$ cat src/rtl/ram_fifo_pkg.sv
// Shared constants for the RAM-backed FIFO controller.
// Word width, RAM geometry and fill-level width.
package ram_fifo_pkg;

  localparam int DATA_W = 8;
  localparam int ADDR_W = 6;
  localparam int DEPTH  = 64;
  localparam int LVL_W  = ADDR_W + 2;

endpackage

$ cat src/rtl/ram_fifo_obuf.sv
// Two-entry output buffer in front of the consumer.
// Absorbs the RAM read latency so the stream runs at one word per cycle.
module ram_fifo_obuf
  import ram_fifo_pkg::*;
#(
  parameter int WIDTH = ram_fifo_pkg::DATA_W
) (
  input  logic             clk,
  input  logic             rst_n,
  input  logic             capture,
  input  logic [WIDTH-1:0] din,
  input  logic             pop,
  output logic [WIDTH-1:0] head,
  output logic             valid,
  output logic [1:0]       cnt
);

  logic [WIDTH-1:0] tail;

  assign valid = (cnt != 2'd0);

  // Head/tail shuffle; a capture racing a pop of the last word lands in head.
  always_ff @(posedge clk or negedge rst_n) begin
    if (!rst_n) begin
      head <= '0;
      tail <= '0;
      cnt  <= 2'd0;
    end else begin
      cnt <= cnt + {1'b0, capture} - {1'b0, pop};
      priority case (1'b1)
        pop && (cnt == 2'd2): begin
          head <= tail;
          if (capture) tail <= din;
        end
        pop: begin
          if (capture) head <= din;
        end
        capture && (cnt == 2'd0): head <= din;
        capture: tail <= din;
        default: ;
      endcase
    end
  end

endmodule

$ cat src/rtl/ram_fifo_ctrl.sv
// FIFO controller driving a dual-port RAM: port 1 pushes, port 2 prefetches.
// Tracks pointers, RAM occupancy and the one-cycle registered read.
module ram_fifo_ctrl
  import ram_fifo_pkg::*;
#(
  parameter int DATA_W = ram_fifo_pkg::DATA_W,
  parameter int ADDR_W = ram_fifo_pkg::ADDR_W,
  parameter int DEPTH  = ram_fifo_pkg::DEPTH
) (
  input  logic              clk,
  input  logic              rst_n,
  input  logic [DATA_W-1:0] s_data,
  input  logic              s_valid,
  output logic              s_ready,
  output logic [DATA_W-1:0] m_data,
  output logic              m_valid,
  input  logic              m_ready,
  output logic [ADDR_W+1:0] level,
  output logic [DATA_W-1:0] ram_data_p1,
  output logic [ADDR_W-1:0] ram_addr_p1,
  output logic              ram_wr_p1,
  output logic [ADDR_W-1:0] ram_addr_p2,
  output logic              ram_wr_p2,
  input  logic [DATA_W-1:0] ram_out_p2
);

  logic [ADDR_W-1:0] wr_ptr;
  logic [ADDR_W-1:0] rd_ptr;
  logic [ADDR_W:0]   ram_cnt;
  logic              inflight;
  logic [1:0]        ob_cnt;
  logic              push;
  logic              pop;
  logic              fetch;
  logic [ADDR_W:0]   ram_cnt_nx;
  logic [1:0]        ob_cnt_nx;
  logic [ADDR_W+1:0] level_nx;

  assign s_ready = (ram_cnt < (ADDR_W+1)'(DEPTH));
  assign push    = s_valid & s_ready;
  assign pop     = m_valid & m_ready;

  // Fetch only while the buffer plus the pending read leaves room after pop.
  assign fetch = (ram_cnt != '0) &&
    (({1'b0, ob_cnt} + {2'b0, inflight}) < (3'd2 + {2'b0, pop}));

  assign ram_cnt_nx = ram_cnt
    + {{ADDR_W{1'b0}}, push}
    - {{ADDR_W{1'b0}}, fetch};
  assign ob_cnt_nx = ob_cnt + {1'b0, inflight} - {1'b0, pop};
  assign level_nx  = {1'b0, ram_cnt_nx}
    + {{(ADDR_W+1){1'b0}}, fetch}
    + {{ADDR_W{1'b0}}, ob_cnt_nx};

  assign ram_data_p1 = s_data;
  assign ram_addr_p1 = wr_ptr;
  assign ram_wr_p1   = push & rst_n;
  assign ram_addr_p2 = rd_ptr;
  assign ram_wr_p2   = 1'b0;

  // Pointer, occupancy, read-pending and fill-level state.
  always_ff @(posedge clk or negedge rst_n) begin
    if (!rst_n) begin
      wr_ptr   <= '0;
      rd_ptr   <= '0;
      ram_cnt  <= '0;
      inflight <= 1'b0;
      level    <= '0;
    end else begin
      wr_ptr   <= wr_ptr + ADDR_W'(push);
      rd_ptr   <= rd_ptr + ADDR_W'(fetch);
      ram_cnt  <= ram_cnt_nx;
      inflight <= fetch;
      level    <= level_nx;
    end
  end

  ram_fifo_obuf #(
    .WIDTH(DATA_W)
  ) u_obuf (
    .clk    (clk),
    .rst_n  (rst_n),
    .capture(inflight),
    .din    (ram_out_p2),
    .pop    (pop),
    .head   (m_data),
    .valid  (m_valid),
    .cnt    (ob_cnt)
  );

endmodule
$ cat config.mk
export PLATFORM = asap7
export DESIGN_NAME = ram_fifo_ctrl
export DESIGN_NICKNAME = d
export VERILOG_FILES = /design/src/rtl/ram_fifo_pkg.sv /design/src/rtl/ram_fifo_obuf.sv /design/src/rtl/ram_fifo_ctrl.sv
export SDC_FILE = /design/constraint.sdc
export NUM_CORES = 1
export LEC_CHECK = 0
export BUFFER_PORTS_ARGS = -buffer_cell BUFx4_ASAP7_75t_R
export CAP_MARGIN = 20
export CORE_ASPECT_RATIO = 0.75
export CORE_MARGIN = 2
export CORE_UTILIZATION = 50
export CORNER = BC
export CTS_CLUSTER_DIAMETER = 15
export DETAILED_ROUTE_END_ITERATION = 6
export PLACE_DENSITY = 0.78
export SETUP_SLACK_MARGIN = 30.0
export SLEW_MARGIN = 5
export SYNTH_ARGS = -nofsm -noshare
export SYNTH_HDL_FRONTEND = slang
export SYNTH_HIERARCHICAL = 1
export SYNTH_MINIMUM_KEEP_SIZE = 0
export SYNTH_SLANG_ARGS = --single-unit
$ cat constraint.sdc
# times in ps, capacitances in fF
create_clock -name clk -period 350 [get_ports clk]
set_input_delay 17.5 -clock clk [delete_from_list [all_inputs] [get_ports clk]]
set_output_delay 17.5 -clock clk [all_outputs]
set_load 1 [all_outputs]
==> results of run 1 <==
power by group through the flow:
stage / Sequential (mW) / Combinational (mW) / Clock (mW)
after floorplan: 0.434 / 0.791 / 0
after global placement: 0.429 / 0.982 / 0
after detailed placement: 0.432 / 0.991 / 0
after CTS: 0.426 / 1.08 / 0.112
after global routing: 0.431 / 1.13 / 0.117
final: 0.425 / 1.09 / 0.110
per-stage QoR:
stage,util (%),total power [mW]
after global routing,66.29,1.680
after CTS,65.93,1.614
after global placement,62.80,1.411
final,66.29,1.623
after floorplan,-,1.226
after detailed placement,62.80,1.422
layout by cell type, fill, tap and decap left out, types with 2 or more instances in the layout:
master,count
BUFx3,26
OAI21x1,6
INVx2,3
XOR2x2,4
OR3x1,20
XNOR2x2,22
AO22x1,2
BUFx4,42
DFFASRHQNx1,46
OR3x2,2
NOR2x1,10
AND5x1,2
NAND2x1,12
OA21x2,5
TIEHIx1,46
FAx1,3
INVx1,54
OR5x1,3
AO21x1,16
OA211x2,10
OR2x2,7
BUFx2,16
NAND2x2,2
AND4x1,3
AND2x2,4
sequential cells by signal, indices dropped and copies added, names as in the netlist:
name,count
u_obuf/tail,8
ram_cnt,7
level,8
u_obuf/cnt,2
ram_addr_p2,6
ram_addr_p1,6
u_obuf/head,8
inflight,1
what timing repair did:
| action | 4_1_cts | 5_1_grt |
|---|---|---|
| hold buffers | 10 | 1 |
| gates resized for setup | 2 | 1 |
| pin swaps | 7 | 9 |
| setup buffers | 8 | 2 |
| endpoints found under the setup margin | 5 | 5 |
| endpoints found under the hold margin | 53 | 1 |
metal layers:
layer	global-route usage (%)	vias to the layer above	part of all wire [%]	wire (um)
M7	0	-	0	0
M6	0	0	0	0
M5	1.832	0	3.8	28
M4	1.315	49	10	77
M3	10.91	161	49	360
M2	13.15	1426	36	267
M1	-	1002	-	-
how the worst max path moves through the flow:
stage	cells after the start	to	slack [ps]
after detailed placement	12	level[6]$_DFF_PN0_	2
final	12	level[6]$_DFF_PN0_	23
after floorplan	12	level[6]$_DFF_PN0_	-11
after global routing	12	level[6]$_DFF_PN0_	13
after CTS	12	level[6]$_DFF_PN0_	20
after global placement	12	level[6]$_DFF_PN0_	11
critical path, delay by kind of cell (launching register included):
kind,cells,cell delay [ps]
compound gates,1,34
xor+xnor,2,33
fa+ha+maj,2,65
buf+inv,2,26
flops,1,49
simple gates,5,104
cells by family (layout without fill, tap and decap cells):
logic type / after synthesis / after routing
buffers and inverters: 77 / 146
AND/OR/NAND/NOR: 71 / 71
flip-flops: 46 / 46
AO/OA/AOI/OAI: 41 / 41
XOR/XNOR: 27 / 27
adder cells (fa/ha/maj): 3 / 3
other: 3 / 47
layout make-up:
type                            instances  area (um^2)  area share, %
Sequential cell                        46        17.44          36.12
Tap cell                               54        1.575          3.262
Timing Repair Buffer                   80        7.509          15.55
Inverter                               58        2.683          5.557
Clock buffer                            6       0.5978          1.238
Tie cell                               47        2.056          4.259
Multi-Input combinational cell        142        16.24          33.65
Clock inverter                          2       0.1750         0.3624
==> results.json, run 1 <==
{
  "min_from": "ram_out_p2[4]",
  "die_y_um": 11.55,
  "min_period_ps": 327.3,
  "ys.flop_type": "DFFASRHQNx1",
  "worstMarginPinSlew_ps": 79.22,
  "drv_cap": 0,
  "internal_power_mw": 1.013,
  "startpoint": "ram_cnt[1]$_DFF_PN0_",
  "tritoncts": "done",
  "fmax_mhz": 3055,
  "yosysTopAreaCell": "DFFASRHQNx1",
  "cts_buffers": 5,
  "dieArea_um2": 162.4,
  "synth-simple-area-share_pct": 17.46,
  "status": "completed",
  "reg2reg_depth": 12,
  "synthCells": 268,
  "layout-drive-gt1-share_pct": 40.16,
  "antenna_left": 0,
  "cts_root_buf": "BUFx2",
  "port_buffers": 42,
  "slowest_stage": "DFFASRHQNx1",
  "drt_wl_total_um": 734,
  "leakagePower_nw": 25.93,
  "grt.overflow.total": 0,
  "place.gp.congestion": 0.5675,
  "hold_path_end": "u_obuf/tail[4]$_DFFE_PN0P_",
  "place_ws_ps": 2.332,
  "cp.required_ps": 378,
  "htreeDepth": 2,
  "grt_pass1_vias": 2439,
  "fin_cells": 435,
  "power_frac_comb_pct": 67.0,
  "yosysWarningCount": 33,
  "synth_most_common_cell": "INVx1",
  "cp_data_arrival_time_ps": 355,
  "dr_total_vias": 2638,
  "seq_area_frac_synth_pct": 45.89,
  "slew_viol_final": 0,
  "dp_cells": 406,
  "clk_path_buf_depth": 2,
  "grt_max_degree": 43,
  "n_antenna_cell": 0,
  "synthXorXnorAreaFrac_pct": 11.44,
  "synthDistinctLibCells": 37,
  "synth_fa_ha_area_share_pct": 1.612,
  "grt_pass1_wl_um": 1195,
  "rsz0062_at_grt": "yes",
  "worst_hold_slack_ps": 2.541,
  "hpwl_um": 558.6,
  "initial_utilization_pct": 52.17,
  "drt_iter0_drc": 83,
  "synth_compound_area_share_pct": 11.36,
  "synthToLayoutAreaGrowth_pct": 27.05,
  "synth_area_leaders": "DFFASRHQNx1 (46%), XNOR2x2 (9.3%), INVx1 (6.4%)",
  "yosysTopAreaCellShare_pct": 45.89,
  "path_common_cell": "FAx1",
  "yosys-top-cells-count": "INVx1 (56), DFFASRHQNx1 (46), XNOR2x2 (22), OR3x1 (20), AO21x1 (16)",
  "post-route-period-util_pct": 93.51,
  "peakVddDrop_uv": 10550,
  "clkPwrFrac_pct": 6.8,
  "setup_viol": 0,
  "setup_ws_ps": 22.70,
  "finClkSkew_ps": 4.184,
  "switching_share_pct": 37.55,
  "finish.instance_area_um2": 48.27,
  "ios": 60,
  "chipWidth_um": 14.07,
  "avgViaCountPerCell": 6.064,
  "timing.rr.start": "ram_cnt[1]$_DFF_PN0_",
  "criticalPathCategory": "register to register",
  "cp-end-kind": "register",
  "synth_comb_area_leader": "simple AND/OR/NAND/NOR gates",
  "synth_area_um2": 38.00,
  "hold_class": "primary input to register",
  "cts_num_sinks": 46,
  "drc": 0,
  "maxSlewHeadroom_pct": 75.24,
  "worstPathCellList": "AND3x4 -> AND5x2 -> AO221x2 -> INVx8 -> XNOR2x2 -> NOR2x1 -> FAx1 -> BUFx3 -> FAx1 -> NAND2x1 -> OR5x1 -> XNOR2x1",
  "hold_viol": 0,
  "powerDensity_nw_per_um2": 33610,
  "core_um2": 72.83,
  "seq_power_share_pct": 26.2,
  "grt.total_usage_pct": 5.582,
  "min_delay_path_depth": 3,
  "p_switching_uw": 609.2,
  "rows": 27,
  "reg2reg_to": "level[6]$_DFF_PN0_",
  "finalNetCount": 403,
  "critPathMaxStageDelay_ps": 49,
  "synth_seq_cells": 46,
  "wl_per_cell_um": 1.687,
  "async_flop_share_pct": 100.0,
  "setup_tns_ps": 0,
  "synth_area_per_cell_um2": 0.1418,
  "start_kind": "register",
  "critPathMaxFanout": 4,
  "clock_latency_ps": 42,
  "r2r_slack_ps": 23,
  "dr.pass1.iters": 3,
  "cts.clk_slew.worst_paths_ps": 33,
  "post_dp_cell_area_um2": 45.74,
  "fillers": 382
}
Power figures use the tool's default switching activity.
==> inputs of run 2 (changes only) <==
--- a/config.mk
+++ b/config.mk
@@ -7,13 +7,12 @@
 export LEC_CHECK = 0
 export BUFFER_PORTS_ARGS = -buffer_cell BUFx4_ASAP7_75t_R
 export CAP_MARGIN = 20
-export CORE_ASPECT_RATIO = 0.75
 export CORE_MARGIN = 2
-export CORE_UTILIZATION = 50
+export CORE_UTILIZATION = 42
 export CORNER = BC
 export CTS_CLUSTER_DIAMETER = 15
 export DETAILED_ROUTE_END_ITERATION = 6
-export PLACE_DENSITY = 0.78
+export PLACE_DENSITY = 0.67
 export SETUP_SLACK_MARGIN = 30.0
 export SLEW_MARGIN = 5
 export SYNTH_ARGS = -nofsm -noshare
==> results.json, run 2 (synthesis gave the netlist of run 1 again) <==
{
  "status": "completed",
  "min_delay_path_depth": 3,
  "cp.required_ps": 377,
  "m2_usage_pct": 10.14,
  "avgViaCountPerCell": 5.735,
  "setup_viol": 0,
  "reg2reg_to": "level[6]$_DFF_PN0_",
  "drt_wl_total_um": 719,
  "top_usage_layer": "M3",
  "chipWidth_um": 13.51,
  "clk_path_buf_depth": 2,
  "drc": 0,
  "dr_total_vias": 2552,
  "layout-drive-gt1-share_pct": 38.73,
  "cts_buffers": 5,
  "fin_util_pct": 55.71,
  "powerDensity_nw_per_um2": 33210,
  "drt_iter0_drc": 56,
  "port_buffers": 42,
  "dr.pass1.iters": 4,
  "rsz0062_at_grt": "yes",
  "hold_path_end": "u_obuf/tail[6]$_DFFE_PN0P_",
  "clkPwrFrac_pct": 7.5,
  "fillers": 485,
  "clock_latency_ps": 41,
  "hold_class": "primary input to register",
  "initial_utilization_pct": 43.80,
  "cts.clk_slew.worst_paths_ps": 31,
  "min_period_ps": 330.3,
  "cp-end-kind": "register",
  "wl_m4_um": 53,
  "dieArea_um2": 182.5,
  "multiInputGateArea_um2": 16.18,
  "fmax_mhz": 3028,
  "post-route-period-util_pct": 94.37,
  "rows": 34,
  "routed-wl-m3_um": 369,
  "cp_data_arrival_time_ps": 357,
  "finalNetCount": 400,
  "grt_pass1_vias": 2401,
  "grt_pass1_wl_um": 1155,
  "peakVddDrop_uv": 8027,
  "internal_power_mw": 1.017,
  "antenna_left": 0,
  "maxSlewHeadroom_pct": 71.27,
  "cts_root_buf": "BUFx2",
  "criticalPathCategory": "register to register",
  "ios": 60,
  "switching_share_pct": 36.67,
  "drv_cap": 0,
  "p_switching_uw": 588.6,
  "setup_tns_ps": 0,
  "die_y_um": 13.51,
  "setup_ws_ps": 19.71,
  "finClkSkew_ps": 3.919,
  "hold_viol": 0,
  "slew_viol_final": 0,
  "core_um2": 86.75,
  "htreeDepth": 2,
  "n_antenna_cell": 0,
  "place.gp.congestion": 0.5235,
  "hpwl_um": 550.9,
  "grt.total_usage_pct": 4.871,
  "reg2reg_depth": 12,
  "largestRegisters": "level (8), u_obuf/head (8), u_obuf/tail (8)",
  "place_ws_ps": 6.476,
  "synthToLayoutAreaGrowth_pct": 27.21,
  "regArea_um2": 17.44,
  "m2_length_um": 268,
  "r2r_slack_ps": 20,
  "leakagePower_nw": 25.65,
  "seq_power_share_pct": 26.4,
  "tritoncts": "done",
  "min_from": "ram_out_p2[6]",
  "critPathMaxFanout": 5,
  "final_cell_mix": "INVx1 (56), DFFASRHQNx1 (46), TIEHIx1 (46)",
  "grt.overflow.total": 0,
  "cts_num_sinks": 46,
  "grtUsagem4_pct": 2.010,
  "use_m3_pct": 10.16,
  "power_frac_comb_pct": 66.1,
  "worstMarginPinSlew_ps": 91.93,
  "start_kind": "register",
  "grt_max_degree": 46,
  "final_common_cell": "INVx1",
  "wl_per_cell_um": 1.616,
  "timing.rr.start": "ram_cnt[3]$_DFF_PN0_"
}
## run 2: cell type report
class | count | area share, %
sequential | 46 | 36.08
multi-input combinational | 142 | 33.48
timing repair buffer | 77 | 14.87
inverter | 58 | 5.490
tie | 47 | 4.253
tap | 68 | 4.103
clock buffer | 7 | 1.719
## run 2: layer usage
metal  part of all wire [%]  up-vias
M3                       51      100
M1                        -      995
M7                        0        -
M5                      3.8        6
M6                        0        0
M2                       37     1414
M4                      7.4       37
## run 2: worst max path at each step
| stage | from | endpoint |
|---|---|---|
| floorplan | ram_cnt[1]$_DFF_PN0_ | level[6]$_DFF_PN0_ |
| global placement | u_obuf/cnt[0]$_DFF_PN0_ | level[6]$_DFF_PN0_ |
| detailed placement | u_obuf/cnt[0]$_DFF_PN0_ | level[6]$_DFF_PN0_ |
| CTS | ram_cnt[3]$_DFF_PN0_ | level[6]$_DFF_PN0_ |
| global route | ram_cnt[3]$_DFF_PN0_ | level[6]$_DFF_PN0_ |
| finish | ram_cnt[3]$_DFF_PN0_ | level[6]$_DFF_PN0_ |
## run 2: power by group through the flow
stage	registers (mW)	logic [mW]	clock network (mW)
after floorplan	0.434	0.791	0
after global placement	0.430	0.990	0
after detailed placement	0.430	0.993	0
after CTS	0.424	1.07	0.122
after global routing	0.430	1.11	0.128
final	0.423	1.06	0.121
## run 2: repair_timing
item                                   in CTS  in global routing
setup endpoints to repair                   5                  6
hold buffers                                9                  2
endpoints found under the hold margin      52                  2
setup buffers                               6                  0
gates resized for setup                     0                  0
pin swaps                                   4                  1
## run 2: through the flow
step / instances / hold WS (ps) / instance area (um^2) / total power [mW]
2_1_floorplan: 312 / 0.5965 / 40.20 / 1.226
3_3_place_gp: 421 / 35.02 / 46.17 / 1.420
3_5_place_dp: 421 / 35.02 / 46.17 / 1.423
4_1_cts: 443 / 1.111 / 48.19 / 1.614
5_1_grt: 445 / 0.9275 / 48.33 / 1.666
6_report: 445 / 3.845 / 48.33 / 1.605
## run 2: critical path, stage by stage (launching register included)
cell and delay [ps]:
DFFASRHQNx1 49, AND3x4 25, AND5x2 16, AO221x2 34, INVx8 7, XNOR2x2 22, NOR2x1 10, FAx1 51
BUFx3 19, FAx1 22, NAND2x1 16, OR5x1 33, XNOR2x1 11
